$ cat src/rtl/kitchen_timer_pkg.sv
// kitchen_timer_pkg
// Shared types and helpers for the kitchen timer input path.
//   state_t       : keypad FSM states (SCAN, DEBOUNCE, PRESSED, RELEASE)
//   KEY_CLEAR     : key code that clears the digit register
//   ROWS_IDLE     : row pattern with no key pulling any row low
//   keymap()      : (row index, column index) -> 4-bit hex key code
//   single_low()  : true when exactly one (active-low) row bit is low
//   low_index()   : index of the lowest low row bit
package kitchen_timer_pkg;

  typedef enum logic [1:0] {
    SCAN     = 2'd0,
    DEBOUNCE = 2'd1,
    PRESSED  = 2'd2,
    RELEASE  = 2'd3
  } state_t;

  localparam logic [3:0] KEY_CLEAR = 4'hC;
  localparam logic [3:0] ROWS_IDLE = 4'hF;

  // PmodKYPD layout:
  //   r0: 1 2 3 A
  //   r1: 4 5 6 B
  //   r2: 7 8 9 C
  //   r3: 0 F E D
  function automatic logic [3:0] keymap(input logic [1:0] r, input logic [1:0] c);
    logic [3:0] code;
    case ({r, c})
      4'h0: code = 4'h1;
      4'h1: code = 4'h2;
      4'h2: code = 4'h3;
      4'h3: code = 4'hA;
      4'h4: code = 4'h4;
      4'h5: code = 4'h5;
      4'h6: code = 4'h6;
      4'h7: code = 4'hB;
      4'h8: code = 4'h7;
      4'h9: code = 4'h8;
      4'hA: code = 4'h9;
      4'hB: code = 4'hC;
      4'hC: code = 4'h0;
      4'hD: code = 4'hF;
      4'hE: code = 4'hE;
      default: code = 4'hD;
    endcase
    return code;
  endfunction

  // Several low rows on one column means ghosting or a multi-key chord;
  // only a single low row is a usable key.
  function automatic logic single_low(input logic [3:0] rows);
    logic hit;
    case (rows)
      4'b1110, 4'b1101, 4'b1011, 4'b0111: hit = 1'b1;
      default: hit = 1'b0;
    endcase
    return hit;
  endfunction

  function automatic logic [1:0] low_index(input logic [3:0] rows);
    logic [1:0] idx;
    idx = 2'd0;
    for (int i = 3; i >= 0; i--) begin
      if (!rows[i]) begin
        idx = 2'(i);
      end
    end
    return idx;
  endfunction

endpackage

$ cat src/rtl/keypad_scan.sv
// keypad_scan
// Column strobe generator and row synchronizer for a 4x4 matrix keypad.
//   clk      in   system clock
//   reset    in   asynchronous, active-low reset
//   row      in   [3:0] keypad rows, active-low, asynchronous to clk
//   freeze   in   hold the current column at the end of a slot
//   col      out  [3:0] column strobes, active-low, one-cold
//   col_idx  out  [1:0] index of the driven column
//   row_sync out  [3:0] synchronized rows
//   sample   out  high on the last count of each slot; row_sync is valid
//                 for the driven column and has settled SCAN_DIV-1 cycles
module keypad_scan #(
  parameter int SCAN_DIV = 100000
) (
  input  logic       clk,
  input  logic       reset,
  input  logic [3:0] row,
  input  logic       freeze,
  output logic [3:0] col,
  output logic [1:0] col_idx,
  output logic [3:0] row_sync,
  output logic       sample
);

  localparam int CNT_W = (SCAN_DIV > 2) ? $clog2(SCAN_DIV) : 1;
  localparam logic [CNT_W-1:0] SLOT_LAST = CNT_W'(SCAN_DIV - 1);

  logic [CNT_W-1:0] slot_cnt_reg;
  logic [1:0]       col_idx_reg;
  logic [3:0]       row_meta_reg;
  logic [3:0]       row_sync_reg;
  logic             slot_end;

  assign slot_end = (slot_cnt_reg == SLOT_LAST);

  always_ff @(posedge clk or negedge reset) begin
    if (!reset) begin
      slot_cnt_reg <= '0;
      col_idx_reg  <= 2'd0;
      row_meta_reg <= 4'hF;
      row_sync_reg <= 4'hF;
    end else begin
      row_meta_reg <= row;
      row_sync_reg <= row_meta_reg;
      if (slot_end) begin
        slot_cnt_reg <= '0;
        // freeze is evaluated in the same cycle the FSM decides, so a hit
        // seen on this sample keeps the column where the key was found.
        if (!freeze) begin
          col_idx_reg <= col_idx_reg + 2'd1;
        end
      end else begin
        slot_cnt_reg <= slot_cnt_reg + CNT_W'(1);
      end
    end
  end

  genvar gi;
  generate
    for (gi = 0; gi < 4; gi++) begin : g_col
      assign col[gi] = (col_idx_reg != 2'(gi));
    end
  endgenerate

  assign col_idx  = col_idx_reg;
  assign row_sync = row_sync_reg;
  assign sample   = slot_end;

endmodule

$ cat src/rtl/keypad_entry.sv
// keypad_entry
// Scans a 4x4 keypad, debounces presses and releases, emits one key_valid
// pulse per accepted key and shifts digit keys into a 4-digit BCD register.
//   clk       in   system clock
//   reset     in   asynchronous, active-low reset
//   row       in   [3:0] keypad rows, active-low, asynchronous to clk
//   col       out  [3:0] column strobes, active-low, one-cold
//   key_valid out  one-cycle pulse per accepted key
//   key_code  out  [3:0] hex code of the last accepted key (held)
//   digits    out  [15:0] four BCD digits, [15:12] leftmost
module keypad_entry
  import kitchen_timer_pkg::*;
#(
  parameter int SCAN_DIV         = 100000,
  parameter int DEBOUNCE_SAMPLES = 20
) (
  input  logic        clk,
  input  logic        reset,
  input  logic [3:0]  row,
  output logic [3:0]  col,
  output logic        key_valid,
  output logic [3:0]  key_code,
  output logic [15:0] digits
);

  localparam int DB_W = $clog2(DEBOUNCE_SAMPLES + 1);
  localparam logic [DB_W-1:0] DB_TARGET = DB_W'(DEBOUNCE_SAMPLES);

  logic [1:0] scan_col_idx;
  logic [3:0] row_sync;
  logic       sample;
  logic       scan_freeze;

  state_t         state_reg, state_next;
  logic [1:0]     key_col_reg, key_col_next;
  logic [1:0]     key_row_reg, key_row_next;
  logic [DB_W-1:0] match_cnt_reg, match_cnt_next;
  logic [DB_W-1:0] rel_cnt_reg, rel_cnt_next;
  logic           key_valid_reg, key_valid_next;
  logic [3:0]     key_code_reg, key_code_next;
  logic [15:0]    digits_reg, digits_next;

  logic           accept;
  logic [3:0]     key_row_mask;
  logic [3:0]     new_code;

  keypad_scan #(
    .SCAN_DIV (SCAN_DIV)
  ) u_scan (
    .clk      (clk),
    .reset    (reset),
    .row      (row),
    .freeze   (scan_freeze),
    .col      (col),
    .col_idx  (scan_col_idx),
    .row_sync (row_sync),
    .sample   (sample)
  );

  // Frozen whenever the FSM is (or is about to be) tracking a key. Using the
  // next state lets a fresh hit stop the column on the same sample edge and
  // lets an abort/release resume at c+1 on that edge.
  assign scan_freeze = (state_next != SCAN);

  // Row pattern that matches the latched key: only its row low.
  assign key_row_mask = ~(4'b0001 << key_row_reg);
  assign new_code     = keymap(key_row_reg, key_col_reg);

  always_comb begin
    state_next     = state_reg;
    key_col_next   = key_col_reg;
    key_row_next   = key_row_reg;
    match_cnt_next = match_cnt_reg;
    rel_cnt_next   = rel_cnt_reg;
    key_valid_next = 1'b0;
    key_code_next  = key_code_reg;
    digits_next    = digits_reg;
    accept         = 1'b0;

    case (state_reg)
      SCAN: begin
        if (sample && single_low(row_sync)) begin
          key_col_next   = scan_col_idx;
          key_row_next   = low_index(row_sync);
          match_cnt_next = DB_W'(1);
          state_next     = DEBOUNCE;
        end
      end

      DEBOUNCE: begin
        if (sample) begin
          if (row_sync == key_row_mask) begin
            if (match_cnt_reg + DB_W'(1) == DB_TARGET) begin
              match_cnt_next = '0;
              state_next     = PRESSED;
              accept         = 1'b1;
            end else begin
              match_cnt_next = match_cnt_reg + DB_W'(1);
            end
          end else begin
            match_cnt_next = '0;
            state_next     = SCAN;
          end
        end
      end

      PRESSED: begin
        if (sample && (row_sync == ROWS_IDLE)) begin
          rel_cnt_next = DB_W'(1);
          state_next   = RELEASE;
        end
      end

      RELEASE: begin
        if (sample) begin
          if (row_sync == ROWS_IDLE) begin
            if (rel_cnt_reg + DB_W'(1) == DB_TARGET) begin
              rel_cnt_next = '0;
              state_next   = SCAN;
            end else begin
              rel_cnt_next = rel_cnt_reg + DB_W'(1);
            end
          end else begin
            // Release bounce: back to held without a second pulse.
            rel_cnt_next = '0;
            state_next   = PRESSED;
          end
        end
      end

      default: begin
        state_next = SCAN;
      end
    endcase

    // key_code and digits are registered alongside key_valid so all three
    // change together in the pulse cycle.
    if (accept) begin
      key_valid_next = 1'b1;
      key_code_next  = new_code;
      if (new_code <= 4'd9) begin
        digits_next = {digits_reg[11:0], new_code};
      end else if (new_code == KEY_CLEAR) begin
        digits_next = 16'h0000;
      end
    end
  end

  always_ff @(posedge clk or negedge reset) begin
    if (!reset) begin
      state_reg     <= SCAN;
      key_col_reg   <= 2'd0;
      key_row_reg   <= 2'd0;
      match_cnt_reg <= '0;
      rel_cnt_reg   <= '0;
      key_valid_reg <= 1'b0;
      key_code_reg  <= 4'h0;
      digits_reg    <= 16'h0000;
    end else begin
      state_reg     <= state_next;
      key_col_reg   <= key_col_next;
      key_row_reg   <= key_row_next;
      match_cnt_reg <= match_cnt_next;
      rel_cnt_reg   <= rel_cnt_next;
      key_valid_reg <= key_valid_next;
      key_code_reg  <= key_code_next;
      digits_reg    <= digits_next;
    end
  end

  assign key_valid = key_valid_reg;
  assign key_code  = key_code_reg;
  assign digits    = digits_reg;

endmodule

$ cat config.mk
export PLATFORM = ihp-sg13g2
export DESIGN_NAME = keypad_entry
export DESIGN_NICKNAME = d
export VERILOG_FILES = /design/src/rtl/kitchen_timer_pkg.sv /design/src/rtl/keypad_scan.sv /design/src/rtl/keypad_entry.sv
export SDC_FILE = /design/constraint.sdc
export NUM_CORES = 1
export LEC_CHECK = 0
export ABC_AREA = 1
export BUFFER_PORTS_ARGS = -buffer_cell sg13g2_buf_2
export CORE_ASPECT_RATIO = 1.4
export CORE_MARGIN = 20
export CORE_UTILIZATION = 58
export CTS_CLUSTER_DIAMETER = 30
export DETAILED_ROUTE_END_ITERATION = 10
export PLACE_DENSITY = 0.91
export SYNTH_ARGS = -nofsm -noshare
export SYNTH_HDL_FRONTEND = slang
export SYNTH_HIERARCHICAL = 1
export SYNTH_SLANG_ARGS = --single-unit
$ cat constraint.sdc
create_clock -name clk -period 2 [get_ports clk]
set_input_delay 0.3 -clock clk [delete_from_list [all_inputs] [get_ports clk]]
set_output_delay 0.3 -clock clk [all_outputs]
set_load 0.05 [all_outputs]
==> flow_summary.ini, run 1 <==
[route]
drc = 0
dr_wl_metal3_um = 3270
drtIter0Drc = 166
dr_wl_metal4_um = 511
vias_per_cell = 5.80
via_count = 2337
drt_pass1_iterations = 4
metal2_length_um = 4170
routedWlPerCell_um = 19.7
ant_nets = 0
totalWireLength_um = 7950

[timing]
skew_ps = 5.63
tns_ps = 0
finalMaxSlewViolations = 0
rsz0062_at_grt = false
hold_viol = 0
drv_fanout = 1
hold_ws_ps = 68.8
relSlewSlack_pct = 87.1
finalCriticalPeriod_ps = 1770
period_share_pct = 88.7
fmaxAchievable_mhz = 564
setup_viol = 0
tightest_slew_ps = 325

[cells_and_area]
seq_area_sq_um = 3140
largest_register_ffs = 17
final_nets = 411
fill_cells = 406
diodes = 0
finalNonFillerCells = 403
drive_gt1_share_pct = 18.9
multi_input_area_sq_um = 1970
area_growth_pct = 13.7

[grt]
grt_max_degree = 17
grt_overflow_total = 0
grt_pass1_wl_um = 12700
grt_pass1_vias = 2222
antenna_found_initial = 0
track_usage_pct = 6.22

[hold_path]
min_path_type = input port to flop
whs_endpoint = u_scan/row_meta_reg[0]
min_path_cells = 2
hp-start = row[0]

[die]
pin_count = 31
n_tap_cell = 0
core.rowCount = 29
start_util_pct = 61.1
coreArea_sq_um = 9000
fp.dieH_um = 155
dieArea_sq_um = 19000
die_x_um = 122

[synthesis]
synthTopCellsByCount = dfrbpq_1 (64), nand2_1 (60), inv_1 (56)
seq_area_frac_synth_pct = 57.0
synth-seq-cells = 64
synthFlopType = dfrbpq_1
synth_cells = 340
ys_types = 27
yosysTopAreaCell = dfrbpq_1
synth_most_common_cell = dfrbpq_1
synth_warnings = 4
synth_nets = 346
syn_area_per_cell_sq_um = 16.2
yosys.area.top_type_share_pct = 57.0
netlist_area_sq_um = 5500
synthTopCellsByArea = dfrbpq_1 (57%), nand2_1 (7.9%), inv_1 (5.5%)

[pwr]
finalPower_mw = 2.69
p_per_area_nw_per_um2 = 430
leakagePower_nw = 213
ir_worst_vdd_mv = 3.81

[clock_tree]
path_clk_slew_ps = 30
cts_setup_buffers = 0
cts.repair.resized = 0
cts_tree = done
cts_buffers = 17
cts_root_buf = buf_4
insertion_delay_ps = 330
clock_sinks = 64
hold_buffers = 0
clockBufferDepth = 2
htree_levels = 4

[worst_setup_path]
r2r_start = u_scan/slot_cnt_reg[0]
critical_path.max_stage_delay_ps = 200
r2r-end = u_scan/col_idx[1]
rrSetupSlack_ps = 230
cp-end-kind = flop
reg2reg_depth = 11
required_ps = 2200
crit_family = simple AND/OR/NAND/NOR gates
worstSetupPathType = flop to flop
crit_buf_inv = 2
crit_arrival_ps = 1970
cpMaxStageDelayCell = dfrbpq_1
start_kind = flop
cp_max_fo = 6
crit_path_cell_trace = nand2_2, nor3_2, nand3_1, inv_1, inv_1, nor3_1, a21oi_1, nor2_1, nand3_1, nor3_1, xnor2_1

[flow_run]
max_cap_viol_count = 0

[placed_design]
io_buffer_count = 30
place.gp.congestion = 0.505
dp_hpwl_um = 6130
dp_cells = 386

[outcome]
status = finished with violations
violations = fanout limit
## cell families after synthesis
| group | count (synthesis) | share of synthesized area [%] |
|---|---|---|
| buffers and inverters | 64 | 7.26 |
| XOR/XNOR | 16 | 4.22 |
| multiplexers | 2 | 0.660 |
| AND/OR/NAND/NOR | 146 | 22.8 |
| AO/OA/AOI/OAI | 48 | 8.05 |
| flip-flops | 64 | 57.0 |
## where the power goes
group / switching, mW / internal, mW
Sequential: 0.000923 / 1.73
Combinational: 0.0266 / 0.0105
Clock: 0.325 / 0.601
Total: 0.352 / 2.34
## placed cells by master (no fill, tap or decap), drive strengths merged
master,instances
a21oi,16
a22oi,1
buf,67
dfrbpq,64
inv,60
mux2,2
nand2,74
nand2b,4
nand3,16
nand4,3
nor2,22
nor2b,11
nor3,13
nor4,3
o21ai,31
xnor2,13
xor2,3
## stage by stage
| step | utilization [%] | setup WS, ps | instance area, sq um |
|---|---|---|---|
| global route | 69.5 | 64.8 | 6250 |
| finish | 69.5 | 227 | 6250 |
| floorplan | - | 344 | 5500 |
| CTS | 69.5 | 242 | 6250 |
| detailed placement | 65.1 | 232 | 5860 |
| global placement | 65.1 | 387 | 5860 |
## final cells by class
type	instances	share of cell area (%)
inverters	60	5.40
repair buffers	50	6.73
clock buffers	17	6.27
multi-input cells	212	31.4
flip-flops and latches	64	50.2
## layer usage
metal   global-route usage, %  vias up  part of all wire, %
Metal5                      0        -                    0
Metal4                  0.195        0                  6.4
Metal3                   8.95       73                   41
Metal2                   16.5     1007                   52
Metal1                      -     1257                    -
## worst max path at each step
stage,from,endpoint,slack (ps),cells past startpoint
after CTS,u_scan/slot_cnt_reg[0],u_scan/col_idx[1],240,11
after floorplan,u_scan/slot_cnt_reg[0],u_scan/col_idx[1],340,11
final,u_scan/slot_cnt_reg[0],u_scan/col_idx[1],230,11
after global placement,u_scan/slot_cnt_reg[0],u_scan/col_idx[1],390,11
after detailed placement,u_scan/slot_cnt_reg[0],u_scan/col_idx[1],230,11
after global routing,u_scan/slot_cnt_reg[0],u_scan/col_idx[1],60,11
## worst reg2reg max path: stages (launching register included)
cell      delay, ps
dfrbpq_1        200
nand2_2          80
nor3_2          180
nand3_1         130
inv_1            90
inv_1           100
nor3_1          180
a21oi_1         100
nor2_1          100
nand3_1         140
nor3_1          190
xnor2_1         130
Note: power is estimated with default switching activity, not from simulation.
==> run 2, diff against run 1 <==
CORE_MARGIN = unset   (was 20)
SETUP_SLACK_MARGIN = 0.3   (was unset)
==> run 2 against run 1 <==
The flow still finishes with violations (fanout limit). Register-to-register slack improved by 140 ps. Flip-flop and latch count did not move. Critical path depth rose by 3. Wire length rose by 8.5%. Largest power group unchanged.
==> flow_summary.ini, run 2 (synthesis gave the netlist of run 1 again) <==
[worst_setup_path]
crit_arrival_ps = 1850
cp-end-kind = flop
crit_path_cell_trace = nand3_1, nor4_2, nand3_1, inv_2, buf_8, nand2_2, nor2_2, nor2b_2, buf_1, nor2_2, nand3_1, nor3_2, buf_1, nor2b_1
cp_max_fo = 6
crit_family = simple AND/OR/NAND/NOR gates
startpoint = u_scan/slot_cnt_reg[16]
crit_top_cell = nand3_1
crit_end = u_scan/col_idx[0]
cpMaxStageDelayCell = dfrbpq_1
reg2reg_depth = 14
start_kind = flop
cp_num_cells = 14
critical_path.max_stage_delay_ps = 200
r2r-end = u_scan/col_idx[0]
required_ps = 2210
r2r_start = u_scan/slot_cnt_reg[16]
crit_buf_inv = 4
worstSetupPathType = flop to flop
rrSetupSlack_ps = 360

[grt]
grt_max_degree = 17
grt_pass1_wl_um = 13700
grt_pass1_vias = 2248
track_usage_pct = 7.13
antenna_found_initial = 0
grt_overflow_total = 0

[clock_tree]
clockBufferDepth = 2
hold_buffers = 0
clock_sinks = 64
cts_buffers = 17
htree_levels = 4
path_clk_slew_ps = 30
cts_tree = done
insertion_delay_ps = 330
cts_root_buf = buf_4

[die]
pin_count = 31
fp.dieH_um = 150
start_util_pct = 59.4
coreArea_sq_um = 9250
n_tap_cell = 0
dieArea_sq_um = 17600
die_x_um = 117
core.rowCount = 30

[hold_path]
min_path_type = input port to flop

[cells_and_area]
mostFrequentLayoutCells = dfrbpq_1 (63), nand2_1 (60), inv_1 (53)
final_nets = 424
drive_gt1_share_pct = 22.1
area_growth_pct = 16.6
largest_register_ffs = 17
post-route-util_pct = 69.3
layout_commonest_cell = dfrbpq_1
diodes = 0

[flow_run]
max_cap_viol_count = 0

[pwr]
ir_worst_vdd_mv = 4.29
p_per_area_nw_per_um2 = 420
leakagePower_nw = 219

[outcome]
violations = fanout limit
status = finished with violations

[timing]
finalMaxSlewViolations = 0
drv_fanout = 1
rsz0062_at_grt = false
finalCriticalPeriod_ps = 1640
hold_viol = 0
tightest_slew_ps = 422
setup_viol = 0
skew_ps = 6.90
period_share_pct = 81.9
relSlewSlack_pct = 83.2
tns_ps = 0
layout_setup_ws_ps = 362
fmaxAchievable_mhz = 611

[route]
totalWireLength_um = 8620
routedWlPerCell_um = 20.7
via_count = 2382
drt_pass1_iterations = 4
ant_nets = 0
vias_per_cell = 5.73
drc = 0
drtIter0Drc = 204

[placed_design]
place.gp.congestion = 0.475
place_ws_ps = 212
dp_hpwl_um = 6390
io_buffer_count = 30
run 2: metal layers:
layer / wire length [um] / global-route usage [%] / up-vias
Metal1: - / - / 1284
Metal2: 4990 / 20.9 / 1014
Metal3: 3100 / 9.21 / 80
Metal4: 494 / 0.223 / 4
Metal5: 37 / 0 / -
run 2: repair_timing:
action | 4_1_cts | 5_1_grt
pin swaps | 2 | 10
setup buffers | 2 | 12
setup endpoints to repair | 21 | 27
resized for setup | 0 | 16
run 2: worst min-delay path by stage:
stage / from / to / cells after the start
6_report: row[1] / u_scan/row_meta_reg[1] / 2
5_1_grt: row[2] / u_scan/row_meta_reg[2] / 2
4_1_cts: row[3] / u_scan/row_meta_reg[3] / 2
3_5_place_dp: u_scan/row_meta_reg[2] / u_scan/row_sync[2] / 0
3_3_place_gp: u_scan/row_meta_reg[3] / u_scan/row_sync[3] / 0
2_1_floorplan: u_scan/row_meta_reg[0] / u_scan/row_sync[0] / 0
run 2: report_power, final:
group	switching (mW)	internal (mW)	total (mW)
clock network	0.327	0.600	0.928
logic	0.0267	0.0107	0.0375
registers	0.000767	1.73	1.73
run 2: stage by stage:
stage	power, mW	area, sq um	hold WS [ps]	instances
after floorplan	1.75	5500	184	340
after global placement	1.78	5850	184	385
after detailed placement	1.78	5850	184	385
after CTS	2.71	6260	67.6	404
after global routing	2.77	6410	47.9	416
final	2.69	6410	82.2	416
run 2: final cells by class:
cell class / count / area (sq um)
inverter: 60 / 343
timing repair buffer: 63 / 541
clock buffer: 17 / 392
sequential: 64 / 3140
fill: 413 / 2840
multi-input combinational: 212 / 2000
